$ cat config.mk
export PLATFORM = asap7
export DESIGN_NAME = fire_scheduler
export DESIGN_NICKNAME = d
export VERILOG_FILES = /design/src/rtl/fire_scheduler.sv
export SDC_FILE = /design/constraint.sdc
export NUM_CORES = 1
export LEC_CHECK = 0
export ABC_AREA = 1
export ABC_CLOCK_PERIOD_IN_PS = 350
export BUFFER_PORTS_ARGS = -buffer_cell BUFx4_ASAP7_75t_R
export CAP_MARGIN = 20
export CORE_ASPECT_RATIO = 1.2
export CORE_MARGIN = 1
export CORE_UTILIZATION = 45
export CORNER = BC
export DETAILED_ROUTE_END_ITERATION = 10
export PLACE_DENSITY = 0.65
export SLEW_MARGIN = 10
export SYNTH_ARGS = -nofsm -noshare
export SYNTH_HDL_FRONTEND = slang
export SYNTH_SLANG_ARGS = --single-unit
$ cat constraint.sdc
# times in ps, capacitances in fF
create_clock -name clk -period 350 [get_ports clk]
set_clock_uncertainty 5 [all_clocks]
set_input_delay 17.5 -clock clk [delete_from_list [all_inputs] [get_ports clk]]
set_output_delay 17.5 -clock clk [all_outputs]
set_load 5 [all_outputs]
$ cat src/rtl/fire_scheduler.sv
// Commit scheduler for a generated sync-model circuit: picks one excited transition per step,
// presents its index on `fire` for one cycle, then holds off for a settle window.
module fire_scheduler #(
    parameter int unsigned N             = 8,
    parameter int unsigned W             = 4,
    parameter int unsigned SETTLE_CYCLES = 1,
    parameter int unsigned QUIET_LIMIT   = 4,
    parameter int unsigned CNT_W         = 16
) (
    input  logic             clk,
    input  logic             reset,
    input  logic             det,
    input  logic [N-1:0]     excited,
    input  logic [W-1:0]     choice,
    output logic [W-1:0]     fire,
    output logic             fire_valid,
    output logic             quiescent,
    output logic [CNT_W-1:0] fire_count
);

    localparam int unsigned QW = 8;
    localparam int unsigned SW = 4;

    localparam logic [W-1:0]     IDLE        = W'(N);
    localparam logic [W-1:0]     LAST        = W'(N - 1);
    localparam logic [QW-1:0]    QLIM        = QW'(QUIET_LIMIT);
    localparam logic [SW-1:0]    SETTLE_INIT = SW'(SETTLE_CYCLES - 1);
    localparam logic [CNT_W-1:0] CNT_MAX     = '1;

    typedef enum logic [1:0] {
        SELECT = 2'd0,
        FIRE   = 2'd1,
        SETTLE = 2'd2
    } state_e;

    state_e           state_q, state_d;
    logic [W-1:0]     fire_q, fire_d;
    logic             fire_valid_q, fire_valid_d;
    logic [W-1:0]     ptr_q, ptr_d;
    logic [QW-1:0]    quiet_cnt_q, quiet_cnt_d;
    logic             quiescent_q, quiescent_d;
    logic [CNT_W-1:0] fire_count_q, fire_count_d;
    logic [SW-1:0]    settle_cnt_q, settle_cnt_d;

    logic [2*N-1:0]   rot;
    logic             search_hit;
    logic [W:0]       search_sum;
    logic [W-1:0]     search_idx;
    logic             hint_hit;
    logic             pick_hit;
    logic [W-1:0]     pick;

    // Round-robin search: rotate excited so bit 0 lines up with ptr, then take the first set bit.
    always_comb begin
        rot        = {excited, excited} >> ptr_q;
        search_hit = 1'b0;
        search_sum = '0;
        for (int unsigned j = 0; j < N; j++) begin
            if (!search_hit && rot[j]) begin
                search_hit = 1'b1;
                search_sum = {1'b0, ptr_q} + (W+1)'(j);
            end
        end
        if (search_sum >= (W+1)'(N)) begin
            search_sum = search_sum - (W+1)'(N);
        end
        search_idx = search_sum[W-1:0];
    end

    // Hint is honoured only when in range and currently excited; otherwise fall back to the search.
    always_comb begin
        hint_hit = 1'b0;
        for (int unsigned i = 0; i < N; i++) begin
            if (choice == W'(i) && excited[i]) begin
                hint_hit = 1'b1;
            end
        end
        pick_hit = search_hit;
        pick     = (!det && hint_hit) ? choice : search_idx;
    end

    always_comb begin
        state_d      = state_q;
        fire_d       = fire_q;
        fire_valid_d = fire_valid_q;
        ptr_d        = ptr_q;
        quiet_cnt_d  = quiet_cnt_q;
        quiescent_d  = quiescent_q;
        fire_count_d = fire_count_q;
        settle_cnt_d = settle_cnt_q;

        case (state_q)
            SELECT: begin
                if (pick_hit) begin
                    state_d      = FIRE;
                    fire_d       = pick;
                    fire_valid_d = 1'b1;
                    ptr_d        = (pick == LAST) ? '0 : pick + W'(1);
                    quiet_cnt_d  = '0;
                    quiescent_d  = 1'b0;
                end else begin
                    quiet_cnt_d = (quiet_cnt_q == QLIM) ? QLIM : quiet_cnt_q + QW'(1);
                    quiescent_d = quiescent_q || (quiet_cnt_d == QLIM);
                end
            end
            FIRE: begin
                state_d      = SETTLE;
                fire_d       = IDLE;
                fire_valid_d = 1'b0;
                fire_count_d = (fire_count_q == CNT_MAX) ? CNT_MAX : fire_count_q + CNT_W'(1);
                settle_cnt_d = SETTLE_INIT;
            end
            SETTLE: begin
                if (settle_cnt_q == '0) begin
                    state_d = SELECT;
                end else begin
                    settle_cnt_d = settle_cnt_q - SW'(1);
                end
            end
            default: begin
                state_d      = SELECT;
                fire_d       = IDLE;
                fire_valid_d = 1'b0;
            end
        endcase
    end

    always_ff @(posedge clk or negedge reset) begin
        if (!reset) begin
            state_q      <= SELECT;
            fire_q       <= IDLE;
            fire_valid_q <= 1'b0;
            ptr_q        <= '0;
            quiet_cnt_q  <= '0;
            quiescent_q  <= 1'b0;
            fire_count_q <= '0;
            settle_cnt_q <= '0;
        end else begin
            state_q      <= state_d;
            fire_q       <= fire_d;
            fire_valid_q <= fire_valid_d;
            ptr_q        <= ptr_d;
            quiet_cnt_q  <= quiet_cnt_d;
            quiescent_q  <= quiescent_d;
            fire_count_q <= fire_count_d;
            settle_cnt_q <= settle_cnt_d;
        end
    end

    assign fire       = fire_q;
    assign fire_valid = fire_valid_q;
    assign quiescent  = quiescent_q;
    assign fire_count = fire_count_q;

endmodule
== Yosys cells after proc, flatten, opt, wreduce, memory -nomap -nowiden ==
Index checks and enable logic that the tools add are counted.
Storage, ports and cells
  register bits after elaboration: 40
  bits in latches: 0
  RAM bits: 0
  memory bits (read-only): 0
  input bits: 15
  output and inout bits: 22
  word-level logic and storage cells: 112
  memories: 0
Cells by class
  $add $sub $neg: 12
  $mul: 0
  divide/modulo/power cells: 0
  $lt $le $gt $ge: 1
  equality and inequality tests: 16
  shift-type cells: 1
  muxes and demuxes: 40
  bitwise operators: 1
  reductions and logical operators: 33
Operators by type and width (count)
  2-to-1 mux 5 bit: 7
  2-to-1 mux 4 bit: 6
  adder 4 x 3 -> 5 bit, second input constant: 4
  == test 4 x 3 -> 1 bit, second input constant: 5
  2-to-1 mux 1 bit: 18
  adder 16 x 1 -> 16 bit, second input constant: 1
  == test 16 bit, second input constant: 1
  == test 8 x 3 -> 1 bit, second input constant: 2
  logical AND 1 bit: 16
  2-to-1 mux 16 bit: 1
  2-to-1 mux 8 bit: 2
  one-hot mux 4 bit (2 select lines): 2
  right shift 16 x 4 -> 8 bit: 1
  adder 4 x 2 -> 5 bit, second input constant: 2
  adder 8 x 1 -> 8 bit, second input constant: 1
  == test 4 x 2 -> 1 bit, second input constant: 2
  zero test 1 bit: 8
  zero test 4 bit: 2
  AND reduction 2 bit: 4
  != test 2 bit, second input constant: 3
  one-hot mux 2 bit (3 select lines): 1
  adder 4 x 1 -> 5 bit, second input constant: 1
  >= comparator 5 x 4 -> 1 bit, second input constant: 1
  adder 4 x 1 -> 4 bit, second input constant: 1
  11 further kinds: 12

== Logic depth before layout (Yosys ltp) ==
Gate-level depths: netlist of the first run.
  depth after elaboration: 28
  gate-level depth with buffers: 18
  depth with buffers taken out: 17

== Worst setup path before layout of the first run ==
Ideal clock, no wire load.
  path type: register to register
  start: register ptr_q[0]
  end: register ptr_q[2]
  setup time: 14.9 ps
  arrival: 268.9 ps
  required time: 330.1 ps
  slack: 61.2 ps
  stages on the path, launching flop included: 17
  path buffers: 2
  period minus slack after synthesis: 288.8 ps
  cell sequence: DFFASRHQNx1 BUFx12f BUFx12f NAND2x1 AOI21x1 OAI21x1 NAND2x2 NAND2x2 NOR2x2 NAND3x2 NOR2x2 NAND2x2 NAND2x2 AND2x4 AOI21x1 NOR2x2 NOR2x2
Between the ends
  cells in the longest elaborated chain, start to end: 28
  elaborated cells between the ends (all ways): 46
  classes of those cells: 9 x add/sub; 1 x order compare; 1 x eq/ne; 1 x shift; 19 x mux; 15 x reduce/logical
RTL lines
  start, declared: RTL line 39  | logic [W-1:0] ptr_q, ptr_d;
  start signal, assigned: RTL line 142  | ptr_q <= ptr_d;
  right shift 16 x 4 -> 8 bit: RTL line 55  | rot = {excited, excited} >> ptr_q;
  2-to-1 mux 1 bit: RTL line 59  | if (!search_hit && rot[j]) begin
  zero test 1 bit: RTL line 59
  logical AND 1 bit: RTL line 59
  2-to-1 mux 1 bit: RTL line 59
  zero test 1 bit: RTL line 59
  logical AND 1 bit: RTL line 59
  2-to-1 mux 1 bit: RTL line 59
  [... 12 more ...]
  zero test 1 bit: RTL line 59
  logical AND 1 bit: RTL line 59
  2-to-1 mux 5 bit: RTL line 59
  subtractor 4 bit or >= comparator 5 x 4 -> 1 bit (tied branches): RTL line 65, 64
  2-to-1 mux 4 bit: RTL line 64  | if (search_sum >= (W+1)'(N)) begin
  2-to-1 mux 4 bit: RTL line 79  | pick = (!det && hint_hit) ? choice : search_idx;
  adder 4 x 1 -> 4 bit or == test 4 x 3 -> 1 bit (tied branches): RTL line 98  | ptr_d = (pick == LAST) ? '0 : pick + W'(1);
  2-to-1 mux 4 bit: RTL line 98
Several ways; a longest one is shown, not always the timed one.
A chain may end at the register's enable or synchronous reset.

== Worst setup path after layout of the first run ==
Ends and elaborated chain as after synthesis.

==> results.ini, run 1 <==
[yosys]
syn_avg_cell_area_um2=0.124
synthFlopType=DFFASRHQNx1
synthCells=423
ys_seq_area_share_pct=28.1
synthArstFlopShare_pct=100
syn-cell-area_um2=52.6
yosys_warnings=1
yosysUniqueCellTypes=37
synth_seq_cells=39

[sta]
hold_viol_final=0
finalSetupViolCount=0
period_share_pct=94.5
setup_ws_ps=19.4
rsz0062_at_grt=false
worst_pin_slew_ps=124
finalSetupTns_ps=0
relSlewSlack_pct=61.2
max_clock_freq_mhz=3020
report.final.slew_viol_count=0
final.min_clock_period_ps=331

[setup_path]
r2r-end=ptr_q[2]
critical_path.endpoint_type=flop
slowest_delay_ps=44
cpMaxStageDelayCell=DFFASRHQNx1
critical_path_arrival_ps=356
crit_chain=BUFx6f > INVx8 > NAND2x1 > AOI21x1 > OAI21x1 > NAND2x2 > INVx2 > NAND2x2 > NOR3x2 > NAND3x2 > NOR2x1 > INVx1 > AOI21x1 > AOI21x1 > NOR2x2 > NOR2x2
critPathCapture=ptr_q[2]
r2r_cells=16
rrSetupSlack_ps=19
crit_family=simple AND/OR/NAND/NOR gates
rr_startpoint=ptr_q[0]
cp-start-kind=flop
crit_cells=16
setup.worst_path.class=reg2reg
critical_path.startpoint=ptr_q[0]
critical_path_buf_inv_count=4
crit_fanout=26
crit_top_cell=AOI21x1
crit_required_ps=376

[clock_network]
clockRootBuffer=BUFx4
worstSkewPairLatency_ps=42
cts_hold_buf=5
postCtsSetupBuffers=0
cts_resized=0
cts_made_buffers=5
cts.path.max_buffers=2
htreeDepth=2
tritoncts=built
clkTransAtPathRegs_ps=17
numClockSinks=39

[die]
start_util_pct=46.1
die_h_um=13.8
ios=37
die_area_um2=164
core_um2=114
die_x_um=11.9
rows=43

[layout]
nFillCells=642
fin_nets=518
n_antenna_cell=0
layout-drive-gt1-share_pct=26.4
syn2layout_area_growth_pct=14.8
fin_util_pct=52.9
fin_cells=590

[pwr]
ir_drop_v=0.00668
p_int_uw=616
power.density_nw_per_um2=23800
power.leakage_nw=32.4
seq_power_share_pct=14.8
finalPower_mw=1.44
p_sw_share_pct=57.2
p_sw_uw=823
comb_power_share_pct=78.5
pwr-share-clk_pct=6.7

[route]
wl_per_cell_um=1.65
vias=3629
wl_um=974
drtIter0Drc=67
viasPerCell=6.15
drt-pass1-iter-count=4
ant_nets=0
drc=0

[grt]
grt_pass1_vias=3655
grt_pass1_wl_um=1680
grt_overflow=0
grt_use_total_pct=7.82
grt_max_degree=39

[placed_design]
pre_cts_ws_ps=32.9
dpl.hpwl_um=796
dp.cells=577
gp_congestion=0.533
io_buffer_count=36

[worst_hold_path]
hold_class=in2async

[flow_run]
maxCapViolations=0

[run_status]
status=completed

-- layout by cell type, fill, tap and decap left out, types with 5 or more instances in the layout --
master and instances:
OA21x2 13, BUFx2 6, NAND2x2 14, XOR2x2 11
TIEHIx1 39, AO22x1 8, DFFASRHQNx1 39, NAND2x1 46
AND3x1 23, NOR2x1 28, NOR3x1 6, OAI21x1 40
NOR2x2 8, OR2x2 6, AOI21x1 36, BUFx4 41
AO32x1 5, AND2x2 14, INVx1 73, NAND3x1 6
AO21x1 16
-- Yosys cell counts (4+ instances only) --
library cell / number / area, µm²
DFFASRHQNx1: 39 / 14.8
AND3x1: 23 / 2.01
NOR2x2: 8 / 1.17
OAI21x1: 40 / 4.67
XOR2x2: 11 / 1.76
AO22x1: 8 / 1.05
AO32x1: 5 / 0.583
NOR2x1: 28 / 2.45
NAND3x1: 6 / 0.962
INVx1: 73 / 3.19
OA21x2: 13 / 1.33
AND2x2: 14 / 1.22
OR2x2: 6 / 0.525
NAND2x2: 14 / 2.04
AOI21x1: 36 / 4.20
INVx2: 4 / 0.233
NAND2x1: 46 / 4.02
NOR3x1: 6 / 0.962
AO21x1: 16 / 1.40
-- kinds of logic after synthesis --
family          synth area share [%]
flops                           28.1
other cells                   0.0832
buf+inv                         10.2
simple gates                    32.6
compound gates                  25.6
xor+xnor                        3.36
-- layer usage --
metal  GRT usage, %  vias to the layer above  wire (µm)
M7                0                        -          0
M6                0                        0          0
M5             1.99                        0         21
M4             1.62                       20         51
M3             18.0                      114        553
M2             15.9                     2010        348
M1                -                     1485          -
-- worst register-to-register path: stages, from the launching register on --
cell         delay (ps)
DFFASRHQNx1          44
BUFx6f               24
INVx8                37
NAND2x1              18
AOI21x1              17
OAI21x1              13
NAND2x2              22
INVx2                16
NAND2x2              19
NOR3x2               14
NAND3x2              18
NOR2x1               15
INVx1                11
AOI21x1              13
AOI21x1              16
NOR2x2               11
NOR2x2                8
-- power groups by stage --
stage	Combinational (mW)	Clock [mW]	Sequential (mW)
after floorplan	1.05	0	0.205
after global placement	1.13	0	0.217
after detailed placement	1.13	0	0.217
after CTS	1.13	0.0996	0.214
after global routing	1.18	0.104	0.216
final	1.13	0.0968	0.213
-- final cells by class --
class | instances | area, µm² | area share [%]
inverters | 80 | 3.76 | 6.23
flip-flops and latches | 39 | 14.8 | 24.5
clock buffers | 6 | 0.583 | 0.967
well taps | 86 | 2.51 | 4.16
tie cells | 39 | 1.71 | 2.83
multi-input cells | 293 | 32.4 | 53.7
clock inverters | 2 | 0.146 | 0.242
repair buffers | 45 | 4.45 | 7.37
-- state kept, by name (all words and copies together) (netlist names) --
register / cells
state_q: 2
ptr_q: 3
fire: 4
settle_cnt_q: 4
fire_count: 16
quiescent: 1
fire_valid: 1
quiet_cnt_q: 8
-- how the worst min path moves through the flow --
stage	start	end	slack (ps)	cells past startpoint
after floorplan	reset	fire[3]	-13	0
after global placement	reset	quiet_cnt_q[7]	27	1
after detailed placement	reset	quiet_cnt_q[7]	28	1
after CTS	reset	fire[3]	9	5
after global routing	reset	fire[3]	8	5
final	reset	fire[3]	10	5
-- metrics by stage --
stage,instance area [µm²],hold slack (ps)
3_3_place_gp,59.2,27.4
2_1_floorplan,54.2,-13.3
4_1_cts,60.3,8.85
3_5_place_dp,59.2,27.5
5_1_grt,60.3,8.04
6_report,60.3,10.1
Note: power is estimated with default switching activity, not from simulation.
==> run 2: changes to the inputs <==
--- a/config.mk
+++ b/config.mk
@@ -13,6 +13,7 @@
 export CORE_MARGIN = 1
 export CORE_UTILIZATION = 45
 export CORNER = BC
+export CTS_CLUSTER_SIZE = 25
 export DETAILED_ROUTE_END_ITERATION = 10
 export PLACE_DENSITY = 0.65
 export SLEW_MARGIN = 10
==> constraint.sdc (replaced) <==
# times in ps, capacitances in fF
create_clock -name clk -period 350 [get_ports clk]
set_clock_uncertainty 5 [all_clocks]
set_input_delay 70 -clock clk [delete_from_list [all_inputs] [get_ports clk]]
set_output_delay 70 -clock clk [all_outputs]
set_load 5 [all_outputs]
==> run 2 against run 1 <==
  * Via count shrank 0.58%
  * Utilization shrank 0.29 points
  * Non-clock buffer count shrank 3
  * Critical path depth shrank 1
  * Design area shrank 0.56%
  * Worst hold slack gained 22 ps
  * Sequential share of layout area grew 0.14 points
  * Die area is the same
  * Critical path type unchanged
  * Critical endpoint is now ptr_q[1]
  * Largest power group unchanged
==> results.ini, run 2 (synthesis results as in run 1) <==
[layout]
n_antenna_cell=0  ; unchanged
final_common_cell=INVx1  ; unchanged
fin_nets=515  ; was 518
layout-drive-gt1-share_pct=25.7  ; was 26.4%
mostFrequentLayoutCells=INVx1 (73), NAND2x1 (46), BUFx4 (41), OAI21x1 (40)  ; unchanged
fin_util_pct=52.6  ; was 52.9%
nFillCells=638  ; was 642
syn2layout_area_growth_pct=14.1  ; was 14.8%
largest_reg_flops=16  ; unchanged
fin_cells=585  ; was 590

[die]
die_h_um=13.8  ; unchanged
core_um2=114  ; unchanged
die_x_um=11.9  ; unchanged
start_util_pct=46.1  ; unchanged
ios=37  ; unchanged
die_area_um2=164  ; unchanged
rows=43  ; unchanged

[placed_design]
dpl.hpwl_um=804  ; was 796 µm
dp.cells=579  ; was 577
gp_congestion=0.548  ; was 0.533
io_buffer_count=36  ; unchanged

[clock_network]
cts_resized=0  ; unchanged
htreeDepth=2  ; unchanged
clkTransAtPathRegs_ps=16  ; was 17 ps
numClockSinks=39  ; unchanged
worstSkewPairLatency_ps=41  ; was 42 ps
clockRootBuffer=BUFx4  ; unchanged
cts_hold_buf=0  ; was 5
postCtsSetupBuffers=0  ; unchanged
cts_made_buffers=5  ; unchanged
cts.path.max_buffers=2  ; unchanged
tritoncts=built  ; unchanged

[setup_path]
crit_top_cell=AOI21x1  ; unchanged
crit_fanout=26  ; unchanged
critical_path.endpoint_type=flop  ; unchanged
cp-start-kind=flop  ; unchanged
crit_required_ps=372  ; was 376 ps
setup.worst_path.class=reg2reg  ; unchanged
critical_path_arrival_ps=356  ; about the same
cpMaxStageDelayCell=DFFASRHQNx1  ; unchanged
crit_family=simple AND/OR/NAND/NOR gates  ; unchanged
crit_chain=BUFx6f > INVx8 > NAND2x1 > AOI21x1 > OAI21x1 > NAND2x2 > INVx2 > NAND2x2 > NOR3x2 > NAND3x2 > NOR2x1 > INVx1 > AOI21x1 > AOI21x1 > AO21x1  ; was BUFx6f > INVx8 > NAND2x1 > AOI21x1 > OAI21x1 > NAND2x2 > INVx2 > NAND2x2 > NOR3x2 > NAND3x2 > NOR2x1 > INVx1 > AOI21x1 > AOI21x1 > NOR2x2 > NOR2x2
slowest_delay_ps=43  ; was 44 ps
critical_path.startpoint=ptr_q[0]  ; unchanged
critical_path_buf_inv_count=4  ; unchanged
rr_startpoint=ptr_q[0]  ; unchanged

[route]
top_layer=M5  ; unchanged
drt-pass1-iter-count=4  ; unchanged
viasPerCell=6.17  ; was 6.15
wl_um=972  ; was 974 µm
wl_m2_um=339  ; was 348 µm
wl_m3_um=547  ; was 553 µm
wl_per_cell_um=1.66  ; was 1.65 µm
drtIter0Drc=104  ; was 67
vias=3608  ; was 3629
drc=0  ; unchanged
wl_m4_um=55  ; was 51 µm
ant_nets=0  ; unchanged

[pwr]
power.density_nw_per_um2=23900  ; was 23800 nW/µm²
ir_drop_v=0.00720  ; was 0.00668 V
power.leakage_nw=32.2  ; was 32.4 nW

[sta]
hold_viol_final=0  ; unchanged
final.min_clock_period_ps=334  ; was 331 ps
finalSetupViolCount=0  ; unchanged
finalSetupTns_ps=0  ; unchanged
hold_slack_ps=32.5  ; was 10.1 ps
worst_pin_slew_ps=82.0  ; was 124 ps
period_share_pct=95.4  ; was 94.5%
rsz0062_at_grt=false  ; unchanged
report.final.slew_viol_count=0  ; unchanged
max_clock_freq_mhz=2990  ; was 3020 MHz
relSlewSlack_pct=74.4  ; was 61.2%

[run_status]
status=completed  ; unchanged

[grt]
grt_pass1_vias=3484  ; was 3655
grt_overflow=0  ; unchanged
grt_pass1_wl_um=1660  ; was 1680 µm
grt_use_total_pct=7.73  ; was 7.82%
grt_max_degree=40  ; was 39

[worst_hold_path]
hold_class=in2async  ; unchanged

[flow_run]
maxCapViolations=0  ; unchanged

run 2: cell types whose count changed in the layout (fill, tap and decap cells not counted):
cell	delta
BUFx2	-5
BUFx3	+2
INVx3	-2
run 2: final timing paths:
check                                       to  slack (ps)  cells after the start
worst max register to register        ptr_q[1]          16                     15
min in group clk                       fire[0]          34                      1
max in group asynchronous              fire[3]         272                      1
worst min register to register         fire[0]          34                      1
worst min-delay path            quiet_cnt_q[5]          33                      1
worst max-delay path                  ptr_q[1]          16                     15
run 2: power by group:
part	internal, mW	leakage [nW]	switching [mW]
registers	0.180	4.16	0.0335
clock network	0.0380	0.424	0.0494
logic	0.400	27.6	0.731
total	0.618	32.2	0.814
run 2: final cells by class:
class                   count  area, µm²  share of cell area [%]
clock buffers               6      0.583                   0.972
inverters                  80       3.76                    6.27
multi-input cells         293       32.4                    54.0
flip-flops and latches     39       14.8                    24.6
well taps                  86       2.51                    4.18
tie cells                  39       1.71                    2.84
repair buffers             42       4.26                    7.10
run 2: through the flow:
step                total power, mW  setup slack (ps)  instance area [µm²]
detailed placement             1.35              25.7                 59.4
finish                         1.43              16.0                 60.0
global placement               1.35              29.7                 59.4
CTS                            1.44              24.6                 60.0
floorplan                      1.26              61.2                 54.2
global route                   1.50              3.03                 60.0
run 2: per-layer routing:
| metal | up-vias | GRT usage (%) |
|---|---|---|
| M1 | 1477 | - |
| M2 | 1988 | 16.1 |
| M3 | 121 | 17.4 |
| M4 | 22 | 1.44 |
| M5 | 0 | 2.29 |
| M6 | 0 | 0 |
| M7 | - | 0 |
==> run 3: changes to the inputs <==
--- a/config.mk
+++ b/config.mk
@@ -6,7 +6,7 @@
 export NUM_CORES = 1
 export LEC_CHECK = 0
 export ABC_AREA = 1
-export ABC_CLOCK_PERIOD_IN_PS = 350
+export ABC_CLOCK_PERIOD_IN_PS = 340
 export BUFFER_PORTS_ARGS = -buffer_cell BUFx4_ASAP7_75t_R
 export CAP_MARGIN = 20
 export CORE_ASPECT_RATIO = 1.2
==> constraint.sdc (replaced) <==
# times in ps, capacitances in fF
create_clock -name clk -period 340 [get_ports clk]
set_clock_uncertainty 5 [all_clocks]
set_input_delay 17 -clock clk [delete_from_list [all_inputs] [get_ports clk]]
set_output_delay 17 -clock clk [all_outputs]
set_load 5 [all_outputs]
==> run 3 against run 2 <==
  * Maximum frequency increased by 1.9%
  * Non-clock buffer count up 5
  * Worst hold slack got worse by 24 ps
  * Critical path depth increased by 2
  * Design area is 1.3% higher
  * Die area unchanged
  * Largest cell class unchanged
==> results.ini, run 3 (synthesis results as in run 1) <==
[pwr]
power.density_nw_per_um2=25000  ; was 23900 nW/µm²
ir_drop_v=0.00756  ; was 0.00720 V
finalPower_mw=1.52  ; was 1.43 mW
power.leakage_nw=32.8  ; was 32.2 nW

[worst_hold_path]
hold_class=in2async  ; unchanged

[layout]
nFillCells=646  ; was 638
layout-drive-gt1-share_pct=26.7  ; was 25.7%
final_area_um2=60.8  ; was 60.0 µm²
n_antenna_cell=0  ; unchanged
largest_reg_flops=16  ; unchanged
fin_cells=592  ; was 585
fin_util_pct=53.3  ; was 52.6%
final_common_cell=INVx1  ; unchanged
mostFrequentLayoutCells=INVx1 (73), NAND2x1 (46), BUFx4 (41), OAI21x1 (40)  ; unchanged
fin_nets=520  ; was 515
syn2layout_area_growth_pct=15.6  ; was 14.1%

[clock_network]
cts_made_buffers=5  ; unchanged
cts_resized=0  ; unchanged
clkTransAtPathRegs_ps=17  ; was 16 ps
numClockSinks=39  ; unchanged
cts.path.max_buffers=2  ; unchanged
clockRootBuffer=BUFx4  ; unchanged
worstSkewPairLatency_ps=42  ; was 41 ps
htreeDepth=2  ; unchanged
tritoncts=built  ; unchanged

[die]
start_util_pct=46.1  ; unchanged
die_h_um=13.8  ; unchanged
ios=37  ; unchanged
rows=43  ; unchanged
core_um2=114  ; unchanged
die_x_um=11.9  ; unchanged
die_area_um2=164  ; unchanged

[route]
wl_m3_um=550  ; was 547 µm
wl_per_cell_um=1.66  ; about the same
viasPerCell=6.22  ; was 6.17
drt-pass1-iter-count=3  ; was 4
wl_m4_um=59  ; was 55 µm
drtIter0Drc=47  ; was 104
wl_um=981  ; was 972 µm
drc=0  ; unchanged
wl_m2_um=336  ; was 339 µm
vias=3684  ; was 3608
ant_nets=0  ; unchanged

[setup_path]
setup.worst_path.class=reg2reg  ; unchanged
critical_path.startpoint=ptr_q[0]  ; unchanged
critical_path.endpoint_type=flop  ; unchanged
critical_path_arrival_ps=353  ; was 356 ps
crit_required_ps=365  ; was 372 ps
crit_fanout=26  ; unchanged
cp-start-kind=flop  ; unchanged
rr_startpoint=ptr_q[0]  ; unchanged

[placed_design]
pre_cts_ws_ps=22.8  ; was 25.7 ps
place_area_um2=59.2  ; was 59.4 µm²
dp.cells=577  ; was 579
io_buffer_count=36  ; unchanged
gp_congestion=0.524  ; was 0.548
dpl.hpwl_um=801  ; was 804 µm

[grt]
grt_use_total_pct=7.81  ; was 7.73%
grt_pass1_wl_um=1670  ; was 1660 µm
grt_pass1_vias=3519  ; was 3484
grt_overflow=0  ; unchanged
grt_max_degree=39  ; was 40

[sta]
period_share_pct=96.4  ; was 95.4%
max_clock_freq_mhz=3050  ; was 2990 MHz
hold_viol_final=0  ; unchanged
final.min_clock_period_ps=328  ; was 334 ps
finalSetupViolCount=0  ; unchanged
report.final.slew_viol_count=0  ; unchanged
relSlewSlack_pct=60.4  ; was 74.4%
setup_ws_ps=12.3  ; was 16.0 ps
worst_pin_slew_ps=127  ; was 82.0 ps
finalSetupTns_ps=0  ; unchanged
hold_slack_ps=8.37  ; was 32.5 ps
rsz0062_at_grt=false  ; unchanged

[run_status]
status=completed  ; unchanged

[flow_run]
maxCapViolations=0  ; unchanged

run 3: changes by cell type in the layout (fill, tap and decap cells not counted), sizes merged:
| cell | previous run | this run |
|---|---|---|
| BUF | 48 | 54 |
| INV | 80 | 81 |
run 3: metal layers:
metal	global-route usage, %	share of wire (%)
M7	0	0
M6	0	0
M5	2.64	3.5
M4	1.49	6.0
M3	17.3	56
M2	16.3	34
run 3: what timing repair did:
item / 4_1_cts / 5_1_grt
hold buffers: 5 / 0
hold endpoints to repair: 39 / 0
setup buffers: 0 / 2
endpoints found under the setup margin: 0 / 1
run 3: layout make-up:
cell class	instances	area [µm²]	area share [%]
Tie cell	39	1.71	2.81
Timing Repair Buffer	47	4.62	7.61
Multi-Input combinational cell	293	32.4	53.3
Clock buffer	7	0.919	1.51
Clock inverter	1	0.0729	0.120
Inverter	80	3.76	6.19
Sequential cell	39	14.8	24.3
Tap cell	86	2.51	4.13
run 3: path summary, 6_finish.rpt:
kind | endpoint | slack, ps | cells after the start
min in group clk | ptr_q[0] | 28 | 6
max in group asynchronous | fire_count[12] | 262 | 5
worst max-delay path | ptr_q[2] | 12 | 17
worst max register to register | ptr_q[2] | 12 | 17
worst min-delay path | fire[3] | 8 | 5
worst min register to register | quiescent | 35 | 1
run 3: critical path, cell delays in order, from the launching register on:
cell and delay (ps):
DFFASRHQNx1 43, BUFx6f 22, NAND2x1 33, INVx1 11, OAI21x1 14, NAND2x1 9
NAND2x1 15, NAND2x2 14, INVx2 14, NAND2x2 12, NOR3x2 13, NAND3x2 13
NAND2x2 16, NAND2x2 13, AND2x4 17, AOI21x1 11, NOR2x2 12, NOR2x2 7
run 3: where the power goes:
| group | internal (mW) | switching (mW) | leakage, nW |
|---|---|---|---|
| combinational | 0.413 | 0.761 | 27.8 |
| sequential | 0.185 | 0.0319 | 4.16 |
| clock | 0.0696 | 0.0569 | 0.810 |
